$ cat config.mk
export PLATFORM = ihp-sg13g2
export DESIGN_NAME = keypad_scan_flat
export DESIGN_NICKNAME = d
export VERILOG_FILES = /design/src/rtl/keypad_pkg.sv /design/src/rtl/keypad_scan_if.sv /design/src/rtl/keypad_row_scan.sv /design/src/rtl/keypad_scan.sv /design/src/flat_wrapper.sv
export SDC_FILE = /design/constraint.sdc
export NUM_CORES = 1
export LEC_CHECK = 0
export BUFFER_PORTS_ARGS = -buffer_cell sg13g2_buf_4
export CORE_MARGIN = 25
export CORE_UTILIZATION = 30
export DETAILED_ROUTE_END_ITERATION = 12
export PLACE_DENSITY_LB_ADDON = 0.12
export SLEW_MARGIN = 5
export SYNTH_ARGS = -nofsm -noshare
export SYNTH_HDL_FRONTEND = slang
export SYNTH_SLANG_ARGS = --single-unit
export TNS_END_PERCENT = 30
$ cat constraint.sdc
create_clock -name clk -period 2 [get_ports clk]
set_input_delay 0.4 -clock clk [delete_from_list [all_inputs] [get_ports clk]]
set_output_delay 0.4 -clock clk [all_outputs]
set_load 0.005 [all_outputs]
$ cat src/rtl/keypad_pkg.sv
`default_nettype none
// ============================================================================
//  Module   : keypad_pkg
//  Purpose  : Shared constants, FSM state encoding and column helpers for the
//             4x4 matrix keypad scanner.
//  Revision : 1.0  initial release
// ============================================================================
package keypad_pkg;

    localparam int KEY_W = 5;
    localparam int ROWS  = 4;
    localparam int COLS  = 4;

    // Display code meaning "no key"; the display renders it as blank.
    localparam logic [KEY_W-1:0] KEY_NONE = 5'h10;

    typedef enum logic [1:0] {
        IDLE     = 2'd0,
        DEBOUNCE = 2'd1,
        PRESSED  = 2'd2,
        RELEASE  = 2'd3
    } state_t;

    // Number of active-low columns in one row sample, saturating at 2
    // (two already means "ghost / multi-key").
    function automatic logic [1:0] low_count(input logic [COLS-1:0] col_n);
        logic [1:0] n;
        n = 2'd0;
        for (int c = 0; c < COLS; c++) begin
            if (!col_n[c] && (n != 2'd2)) begin
                n = n + 2'd1;
            end
        end
        return n;
    endfunction

    // Index of the lowest-numbered active-low column (only meaningful when
    // exactly one column is low).
    function automatic logic [1:0] first_low(input logic [COLS-1:0] col_n);
        logic [1:0] idx;
        idx = 2'd0;
        for (int c = COLS - 1; c >= 0; c--) begin
            if (!col_n[c]) begin
                idx = 2'(c);
            end
        end
        return idx;
    endfunction

endpackage
`default_nettype wire

$ cat src/rtl/keypad_scan_if.sv
`default_nettype none
// ============================================================================
//  Module   : keypad_scan_if
//  Purpose  : Keypad matrix pins plus the debounced key report.
//             master = scanner side, slave = keypad/consumer side.
//  Revision : 1.0  initial release
// ============================================================================
interface keypad_scan_if;

    logic [3:0] row_out;
    logic [3:0] col_in;
    logic [4:0] key_code;
    logic       key_valid;
    logic       key_held;

    modport master (
        output row_out,
        input  col_in,
        output key_code,
        output key_valid,
        output key_held
    );

    modport slave (
        input  row_out,
        output col_in,
        input  key_code,
        input  key_valid,
        input  key_held
    );

endinterface
`default_nettype wire

$ cat src/rtl/keypad_row_scan.sv
`default_nettype none
// ============================================================================
//  Module   : keypad_row_scan
//  Purpose  : Column synchronizer, row strobe rotation and per-scan key
//             collection. Emits a one-clock scan_done with the scan result
//             (single key code, or KEY_NONE for zero / multiple keys).
//  Revision : 1.0  initial release
// ============================================================================
module keypad_row_scan
    import keypad_pkg::*;
#(
    parameter int SCAN_DIV = 12500
) (
    input  logic              clk,
    input  logic              rst_,
    input  logic [COLS-1:0]   col_in,
    output logic [ROWS-1:0]   row_out,
    output logic              scan_done,
    output logic [KEY_W-1:0]  result
);

    localparam int             DIV_W    = $clog2(SCAN_DIV);
    localparam logic [DIV_W-1:0] DIV_LAST = DIV_W'(SCAN_DIV - 1);

    logic [COLS-1:0]  col_s1_q, col_s1_d;
    logic [COLS-1:0]  col_s2_q, col_s2_d;
    logic [DIV_W-1:0] div_q, div_d;
    logic [1:0]       row_q, row_d;
    logic [ROWS-1:0]  row_out_q, row_out_d;
    logic [1:0]       hits_q, hits_d;
    logic [KEY_W-1:0] code_q, code_d;
    logic             scan_done_q, scan_done_d;
    logic [KEY_W-1:0] result_q, result_d;

    logic [1:0]       row_hits;
    logic [1:0]       row_col;
    logic [2:0]       hits_raw;
    logic [1:0]       hits_sum;
    logic [KEY_W-1:0] code_sum;

    // Next-state: advance the row window, fold the sampled row into the
    // running key tally, and publish the result after the last row.
    always_comb begin
        col_s1_d    = col_in;
        col_s2_d    = col_s1_q;
        div_d       = div_q + DIV_W'(1);
        row_d       = row_q;
        row_out_d   = row_out_q;
        hits_d      = hits_q;
        code_d      = code_q;
        scan_done_d = 1'b0;
        result_d    = result_q;

        row_hits = low_count(col_s2_q);
        row_col  = first_low(col_s2_q);
        hits_raw = {1'b0, hits_q} + {1'b0, row_hits};
        hits_sum = (hits_raw >= 3'd2) ? 2'd2 : hits_raw[1:0];
        // Keep the code from the first row that saw a key; any second hit
        // invalidates the scan anyway through hits_sum.
        code_sum = (hits_q == 2'd0) ? {1'b0, row_q, row_col} : code_q;

        if (div_q == DIV_LAST) begin
            div_d     = '0;
            row_d     = row_q + 2'd1;
            row_out_d = {row_out_q[ROWS-2:0], row_out_q[ROWS-1]};
            if (row_q == 2'(ROWS - 1)) begin
                scan_done_d = 1'b1;
                result_d    = (hits_sum == 2'd1) ? code_sum : KEY_NONE;
                hits_d      = 2'd0;
                code_d      = '0;
            end else begin
                hits_d = hits_sum;
                code_d = code_sum;
            end
        end
    end

    // State registers; columns idle high through reset.
    always_ff @(posedge clk or negedge rst_) begin
        if (!rst_) begin
            col_s1_q    <= '1;
            col_s2_q    <= '1;
            div_q       <= '0;
            row_q       <= 2'd0;
            row_out_q   <= 4'b1110;
            hits_q      <= 2'd0;
            code_q      <= '0;
            scan_done_q <= 1'b0;
            result_q    <= KEY_NONE;
        end else begin
            col_s1_q    <= col_s1_d;
            col_s2_q    <= col_s2_d;
            div_q       <= div_d;
            row_q       <= row_d;
            row_out_q   <= row_out_d;
            hits_q      <= hits_d;
            code_q      <= code_d;
            scan_done_q <= scan_done_d;
            result_q    <= result_d;
        end
    end

    assign row_out   = row_out_q;
    assign scan_done = scan_done_q;
    assign result    = result_q;

endmodule
`default_nettype wire

$ cat src/rtl/keypad_scan.sv
`default_nettype none
// ============================================================================
//  Module   : keypad_scan
//  Purpose  : 4x4 matrix keypad scanner with press/release debouncing.
//             Reports one hex key in the display's 5-bit code format.
//  Options  : define KEYPAD_REPEAT_EN to enable key_valid auto-repeat.
//  Revision : 1.0  initial release
// ============================================================================
module keypad_scan
    import keypad_pkg::*;
#(
    parameter int SCAN_DIV       = 12500,
    parameter int DEBOUNCE_SCANS = 20,
    parameter int REPEAT_DELAY   = 500,
    parameter int REPEAT_RATE    = 100
) (
    input  logic          clk,
    input  logic          rst_,
    keypad_scan_if.master kp
);

    localparam int               CNT_W    = $clog2(DEBOUNCE_SCANS + 1);
    localparam logic [CNT_W-1:0] CNT_DONE = CNT_W'(DEBOUNCE_SCANS);

    logic             scan_done;
    logic [KEY_W-1:0] result;
    logic [ROWS-1:0]  row_out;

    state_t           state_q, state_d;
    logic [KEY_W-1:0] cand_q, cand_d;
    logic [CNT_W-1:0] cnt_q, cnt_d;
    logic [CNT_W-1:0] cnt_inc;
    logic [KEY_W-1:0] key_code_q, key_code_d;
    logic             key_valid_q, key_valid_d;
    logic             key_held_q, key_held_d;

`ifdef KEYPAD_REPEAT_EN
    localparam int REP_MAX = (REPEAT_DELAY > REPEAT_RATE) ? REPEAT_DELAY : REPEAT_RATE;
    localparam int REP_W   = $clog2(REP_MAX + 1);

    logic [REP_W-1:0] rep_cnt_q, rep_cnt_d;
    logic [REP_W-1:0] rep_inc;
    logic [REP_W-1:0] rep_target;
    logic             rep_first_q, rep_first_d;
`else
    logic unused_repeat_params;
    assign unused_repeat_params = ^{32'(REPEAT_DELAY), 32'(REPEAT_RATE)};
`endif

    keypad_row_scan #(
        .SCAN_DIV (SCAN_DIV)
    ) u_row_scan (
        .clk       (clk),
        .rst_      (rst_),
        .col_in    (kp.col_in),
        .row_out   (row_out),
        .scan_done (scan_done),
        .result    (result)
    );

    // Debounce FSM, stepped once per completed scan.
    always_comb begin
        state_d     = state_q;
        cand_d      = cand_q;
        cnt_d       = cnt_q;
        key_code_d  = key_code_q;
        key_valid_d = 1'b0;
        key_held_d  = key_held_q;
        cnt_inc     = (cnt_q == CNT_DONE) ? cnt_q : cnt_q + CNT_W'(1);
`ifdef KEYPAD_REPEAT_EN
        rep_cnt_d   = rep_cnt_q;
        rep_first_d = rep_first_q;
        rep_inc     = rep_cnt_q + REP_W'(1);
        rep_target  = rep_first_q ? REP_W'(REPEAT_RATE) : REP_W'(REPEAT_DELAY);
`endif

        if (scan_done) begin
            case (state_q)
                IDLE: begin
                    if (result != KEY_NONE) begin
                        state_d = DEBOUNCE;
                        cand_d  = result;
                        cnt_d   = CNT_W'(1);
                    end
                end
                DEBOUNCE: begin
                    if (result == KEY_NONE) begin
                        state_d = IDLE;
                        cnt_d   = '0;
                    end else if (result == cand_q) begin
                        if (cnt_inc == CNT_DONE) begin
                            state_d     = PRESSED;
                            cnt_d       = '0;
                            key_code_d  = cand_q;
                            key_held_d  = 1'b1;
                            key_valid_d = 1'b1;
`ifdef KEYPAD_REPEAT_EN
                            rep_cnt_d   = '0;
                            rep_first_d = 1'b0;
`endif
                        end else begin
                            cnt_d = cnt_inc;
                        end
                    end else begin
                        cand_d = result;
                        cnt_d  = CNT_W'(1);
                    end
                end
                PRESSED: begin
                    if (result == cand_q) begin
`ifdef KEYPAD_REPEAT_EN
                        if (rep_inc == rep_target) begin
                            key_valid_d = 1'b1;
                            rep_cnt_d   = '0;
                            rep_first_d = 1'b1;
                        end else begin
                            rep_cnt_d = rep_inc;
                        end
`endif
                    end else begin
                        state_d = RELEASE;
                        cnt_d   = CNT_W'(1);
                    end
                end
                RELEASE: begin
                    if (result != cand_q) begin
                        if (cnt_inc == CNT_DONE) begin
                            state_d    = IDLE;
                            cnt_d      = '0;
                            key_code_d = KEY_NONE;
                            key_held_d = 1'b0;
                        end else begin
                            cnt_d = cnt_inc;
                        end
                    end else begin
                        state_d = PRESSED;
                        cnt_d   = '0;
`ifdef KEYPAD_REPEAT_EN
                        rep_cnt_d   = '0;
                        rep_first_d = 1'b0;
`endif
                    end
                end
                default: begin
                    state_d = IDLE;
                end
            endcase
        end
    end

    // FSM and output registers.
    always_ff @(posedge clk or negedge rst_) begin
        if (!rst_) begin
            state_q     <= IDLE;
            cand_q      <= KEY_NONE;
            cnt_q       <= '0;
            key_code_q  <= KEY_NONE;
            key_valid_q <= 1'b0;
            key_held_q  <= 1'b0;
`ifdef KEYPAD_REPEAT_EN
            rep_cnt_q   <= '0;
            rep_first_q <= 1'b0;
`endif
        end else begin
            state_q     <= state_d;
            cand_q      <= cand_d;
            cnt_q       <= cnt_d;
            key_code_q  <= key_code_d;
            key_valid_q <= key_valid_d;
            key_held_q  <= key_held_d;
`ifdef KEYPAD_REPEAT_EN
            rep_cnt_q   <= rep_cnt_d;
            rep_first_q <= rep_first_d;
`endif
        end
    end

    assign kp.row_out   = row_out;
    assign kp.key_code  = key_code_q;
    assign kp.key_valid = key_valid_q;
    assign kp.key_held  = key_held_q;

endmodule
`default_nettype wire

$ cat src/flat_wrapper.sv
// flat-port wrapper written by rule: the top's interface ports become plain ports
module keypad_scan_flat import keypad_pkg::*;
#(
    parameter int SCAN_DIV       = 12500,
    parameter int DEBOUNCE_SCANS = 20,
    parameter int REPEAT_DELAY   = 500,
    parameter int REPEAT_RATE    = 100
)
  (clk, rst_, kp_row_out, kp_col_in, kp_key_code, kp_key_valid, kp_key_held);
  keypad_scan_if kp_i ();
  input  logic clk;
  input  logic rst_;
  output wire logic [$bits(kp_i.row_out)-1:0] kp_row_out;
  input wire logic [$bits(kp_i.col_in)-1:0] kp_col_in;
  output wire logic [$bits(kp_i.key_code)-1:0] kp_key_code;
  output wire logic [$bits(kp_i.key_valid)-1:0] kp_key_valid;
  output wire logic [$bits(kp_i.key_held)-1:0] kp_key_held;
  assign kp_row_out = kp_i.row_out;
  assign kp_i.col_in = kp_col_in;
  assign kp_key_code = kp_i.key_code;
  assign kp_key_valid = kp_i.key_valid;
  assign kp_key_held = kp_i.key_held;
  keypad_scan #(.SCAN_DIV(SCAN_DIV), .DEBOUNCE_SCANS(DEBOUNCE_SCANS), .REPEAT_DELAY(REPEAT_DELAY), .REPEAT_RATE(REPEAT_RATE)) u_core (.clk(clk), .rst_(rst_), .kp(kp_i));
endmodule
* Yosys cells after proc, flatten, opt, wreduce, memory -nomap -nowiden
Index checks and enable logic that the tools add are counted.
** Cells by class
- Reduce and logical (&&, ||, !) cells :: 15
- Multiplexer cells :: 53
- Order comparisons :: 1
- Add/subtract/negate cells :: 7
- Equality and inequality tests :: 26
** Operators with widths (number)
- $mux 5 :: 18
- $mux 2 :: 16
- $pmux 5 s2 :: 2
- $pmux 5 s4 :: 1
- $eq 5x5->1 const B :: 3
- $add 14x1->14 const B :: 1
- $eq 14x14->1 const B :: 1
- $mux 14 :: 1
- $mux 1 :: 13
- $ne 2x1->1 const B :: 5
- $ne 2x2->1 const B :: 5
- $pmux 2 s4 :: 1
- $reduce_and 7->1 :: 1
- $add 2x1->2 const B :: 3
- $eq 2x2->1 const B :: 3
- $ne 3x1->1 const B :: 2
- $reduce_and 6->1 :: 1
- $add 5x1->5 const B :: 1
- $eq 5x5->1 :: 1
- $ne 5x5->1 :: 1
- $ne 5x5->1 const B :: 1
- $reduce_and 5->1 :: 1
- $eq 2x1->1 const B :: 2
- $logic_not 2->1 :: 2
- other kinds (11) :: 16
** Storage, ports and cells
- Register bits :: 60
- Input bits :: 6
- Word-level logic and storage cells :: 117
- Output and inout port bits :: 11

* Logic depth before layout (Yosys ltp)
- Word-level depth :: 15
- Mapped depth :: 7
- Depth with buffers taken out :: 5

* Cells and area by module
A second synthesis with hierarchy kept.
** Unflattened totals
- Cell total of the unflattened synthesis :: 280
- Area total of the unflattened synthesis :: 5185.4 µm²
** By module, submodules not included
- keypad_row_scan :: instances 1, cells an instance 173, area each 3311.2 µm², seq. area each 2008.5 µm²
- keypad_scan :: instances 1, cells an instance 107, area each 1874.2 µm², seq. area each 930.8 µm²

* Worst setup path before layout
Ideal clock, no wire load.
- Path kind :: register to register
- Start point :: register u_core.cnt_q[0]
- End point :: register u_core.key_code_q[0] (netlist: u_core.kp.key_code[0])
- Clock period less this slack :: 1105 ps
- Stages on the path, launching flop included :: 8
- Path buffers :: 2
- Arrival :: 983 ps
- Data required time :: 1878 ps
- Path slack :: 895 ps
- Library setup time :: 122 ps
- Path through :: dfrbpq_1 > buf_8 > nand2_1 > mux2_1 > nor3_1 > mux2_1 > buf_8 > mux2_1
** Between the ends
- Cells in the longest elaborated chain, start to end :: 5
- Elaborated cells between the ends (all ways) :: 7
- Those cells by class :: add/sub (1); eq/ne (4); mux (1); reduce/logical (1)
** RTL lines
- start: declaration :: line keypad_scan.sv:31 : logic [CNT_W-1:0] cnt_q, cnt_d;
- start signal: assignment :: line keypad_scan.sv:167 : cnt_q <= cnt_d;
- $add 5x1->5 or $eq 5x5->1 (tied branches) :: line keypad_scan.sv:69 : cnt_inc = (cnt_q == CNT_DONE) ? cnt_q : cnt_q + CNT_W'(1);
- $mux 5 (*) :: line keypad_scan.sv:69
- $eq 5x5->1 (*) :: line keypad_scan.sv:91, keypad_scan.sv:127
- $ne 2x1->1 (no source line)
- $reduce_and 7->1 (no source line) (*)
- end signal: assignment :: line keypad_scan.sv:168 : key_code_q <= key_code_d;
- end: declaration :: line keypad_scan.sv:33 : logic [KEY_W-1:0] key_code_q, key_code_d;
Mark *: on every way between the ends. The rest lies on a longest branch, timed or not.
A chain may end at the register's enable or synchronous reset.

* Worst setup path after layout
- Start point :: register u_core.u_row_scan.div_q[4]
- End point :: register u_core.u_row_scan.result_q[0] (netlist: u_core.u_row_scan.result[0])
** Between the ends
- Cells in the longest elaborated chain, start to end :: 2
** RTL lines
- start: declaration :: line keypad_row_scan.sv:27 : logic [DIV_W-1:0] div_q, div_d;
- start signal: assignment :: line keypad_row_scan.sv:93 : div_q <= div_d;
- $eq 14x14->1 :: line keypad_row_scan.sv:62 : if (div_q == DIV_LAST) begin
- $reduce_and 2->1 (no source line)
- end signal: assignment :: line keypad_row_scan.sv:99 : result_q <= result_d;
- end: declaration :: line keypad_row_scan.sv:33 : logic [KEY_W-1:0] result_q, result_d;
Every way passes these cells.

==> impl_metrics.yaml <==
run_status:
  outcome: "finished with violations"
  violations: "max-fanout violations"
critical_path:
  timing.rr.end: "u_core.u_row_scan.result[0]"
  path_class: "flip-flop to flip-flop"
  critPathLaunch: "u_core.u_row_scan.div_q[4]"
  rrSetupSlack_ps: 670
  required_ps: 2190
  cp.arrival_ps: 1520
  reg2reg_from: "u_core.u_row_scan.div_q[4]"
  worstRegToRegCells: 5
  cp-end-kind: "flip-flop"
  worstPathMaxFanout: 8
  critPathLaunchType: "flip-flop"
layout:
  drive_above_1_share: 0.1130
  design_area_sq_mm: 0.005993
  utilization: 0.3520
  syn2layout_area_growth_pct: 12.35
  final_cell_count_no_fill: 345
  fin_nets: 349
  diodes: 0
timing:
  timing_hold_violations_final: 0
  finalSetupViolCount: 0
  timing.final.ws_setup_ps: 674.6
  drv_fanout: 1
  finalSetupTns_ps: 0
  layout_worst_path_cycle_share: 0.6627
  slew-limit-headroom: 0.8227
  finClkSkew_ps: 13.26
  fin_hold_ws_ps: 180.6
  timing.final.crit_period_ps: 1325
  rsz0062_at_grt: "false"
  max_clock_freq_mhz: 754.5
  worst_pin_slew_ps: 444.7
  slew_violations: 0
drt:
  viasPerCell: 6.304
  wirelength_um: 8314
  firstDrtPassIters: 4
  num_vias: 2175
  drtAntennaViolNets: 0
  wire_per_inst_um: 24.10
  drc_errors: 0
  drt_iter0_drc: 70
die:
  die_w_um: 183.3
  die-height_um: 183.3
  num_tap_cells: 0
  pin_count: 17
  core_area_sq_mm: 0.01703
  floorplan.initialDensity: 0.3133
  rows: 34
  dieArea_sq_mm: 0.03362
grt:
  grt_antenna_before_repair: 0
  grt_first_pass_wirelength_um: 13320
  track_usage: 0.03570
  grt-ovfl-total: 0
  grt_max_degree: 17
  grt_pass1_vias: 2221
logic_synthesis:
  synthCells: 299
  synth_cell_types: 29
  seq_area_frac_synth: 0.5510
  syn_area_per_cell_sq_um: 17.84
  synth_fp_nets: 305
  syn_area_sq_mm: 0.005334
  synth_seq_cells: 60
  yosys_warnings: 1
place:
  dpl_worst_slack_ps: 664.8
  dp_hpwl_um: 6148
  gp_congestion: 0.4768
  io_buffers: 16
  postPlaceCellArea_sq_mm: 0.005579
  post-place-cells: 324
pwr:
  p_per_area_mw_per_mm2: 434.4
  peakVddDrop_mv: 3.636
  leakagePower_nw: 717.7
  finalPower_mw: 2.603
run:
  maxCapViolCount: 0
clock_tree:
  ctsResizeCount: 0
  cts-buffers-inserted: 17
  clock_latency_ps: 340
  hold_buffers: 0
  cts.path.max_buffers: 2
  postCtsSetupBuffers: 0
  cts.sinks: 60
  cts.reportedPaths.clkPinSlew_ps: 30
  cts.root.buffer_cell: "buf_4"
  cts_tree: "built"
  htreeDepth: 4
worst_hold_path:
  hold_path_class: "primary input to flip-flop"
  holdPathEnd: "u_core.u_row_scan.col_s1_q[0]"
  min_from: "kp_col_in[0]"
  hold_depth: 2
[worst max path at each step]
stage	depth (start not counted)	to	slack (ps)
after global routing	6	u_core.u_row_scan.code_q[0]	480
final	5	u_core.u_row_scan.result[0]	670
after detailed placement	6	u_core.u_row_scan.code_q[0]	660
after floorplan	7	u_core.kp.key_code[0]	890
after CTS	6	u_core.u_row_scan.code_q[0]	660
after global placement	5	u_core.cnt_q[4]	690
[flip-flops by register name (all words and copies together), names as in the netlist]
signal,flops
u_core.cnt_q,5
u_core.cand_q,5
u_core.u_row_scan.hits_q,2
u_core.u_row_scan.row_q,2
u_core.kp.key_held,1
u_core.kp.key_valid,1
u_core.u_row_scan.row_out,4
u_core.u_row_scan.col_s2_q,4
u_core.u_row_scan.scan_done,1
u_core.u_row_scan.div_q,14
u_core.u_row_scan.result,5
u_core.state_q,2
u_core.u_row_scan.col_s1_q,4
u_core.u_row_scan.code_q,5
u_core.kp.key_code,5
[kinds of logic (layout without fill, tap and decap cells)]
kind of cell,count (synthesis),after routing,share of synthesized area
AND/OR/NAND/NOR,117,117,0.2017
flip-flops,60,60,0.5510
AO/OA/AOI/OAI,57,57,0.1061
buffers and inverters,33,79,0.04660
XOR/XNOR,21,21,0.05715
multiplexers,11,11,0.03742
[worst max-delay path, stage by stage, from the launching register on]
cell	delay, ps
dfrbpq_1	230
inv_1	90
nor4_2	160
and4_1	300
nand3_1	250
o21ai_1	150
[synth_stat cells]
cell type,n,area (sq um)
o21ai_1,28,254.0
nand4_1,12,130.6
a21o_1,6,76.20
buf_8,3,70.76
nand3_1,10,90.72
nor2_1,23,166.9
nor3_2,2,32.66
a22oi_1,6,65.09
inv_1,25,136.1
nor3_1,8,72.58
a221oi_1,3,43.55
nor4_2,2,43.55
nand2b_1,6,54.43
dfrbpq_1,60,2939
or3_1,3,38.10
a21oi_1,14,127.0
nor2b_2,1,12.70
and2_1,13,117.9
and4_1,1,14.52
buf_1,2,14.52
xnor2_1,8,116.1
or2_1,5,45.36
nor2b_1,3,27.22
xor2_1,13,188.7
buf_2,3,27.22
nand2_1,22,159.7
nor4_1,5,54.43
or4_1,1,14.52
mux2_1,11,199.6
[cell type report]
type,count,area [sq um]
fillers,1093,11030
flip-flops and latches,60,2939
multi-input cells,206,2146
clock buffers,17,391.9
repair buffers,33,357.4
inverters,25,136.1
clock inverters,4,21.77
[layer usage]
metal | wire length, um | global-route usage | up-vias
Metal1 | - | - | 1169
Metal2 | 4489 | 0.08915 | 982
Metal3 | 3715 | 0.05714 | 24
Metal4 | 109 | 0 | 0
Metal5 | 0 | 0 | -
[placed cells by master (no fill, tap or decap), types with 11 or more instances in the layout]
cell and n:
buf_1 16, mux2_1 11, buf_8 16, xor2_1 13, nand2_1 22, nor2_1 23, inv_1 29, o21ai_1 28
a21oi_1 14, nand4_1 12, and2_1 13, buf_4 17, dfrbpq_1 60
[where the power goes]
group	total (mW)	switching, mW	internal, mW
registers	1.62	0.00401	1.62
clock network	0.948	0.340	0.607
logic	0.0349	0.0226	0.0122
Note: power is estimated with default switching activity, not from simulation.
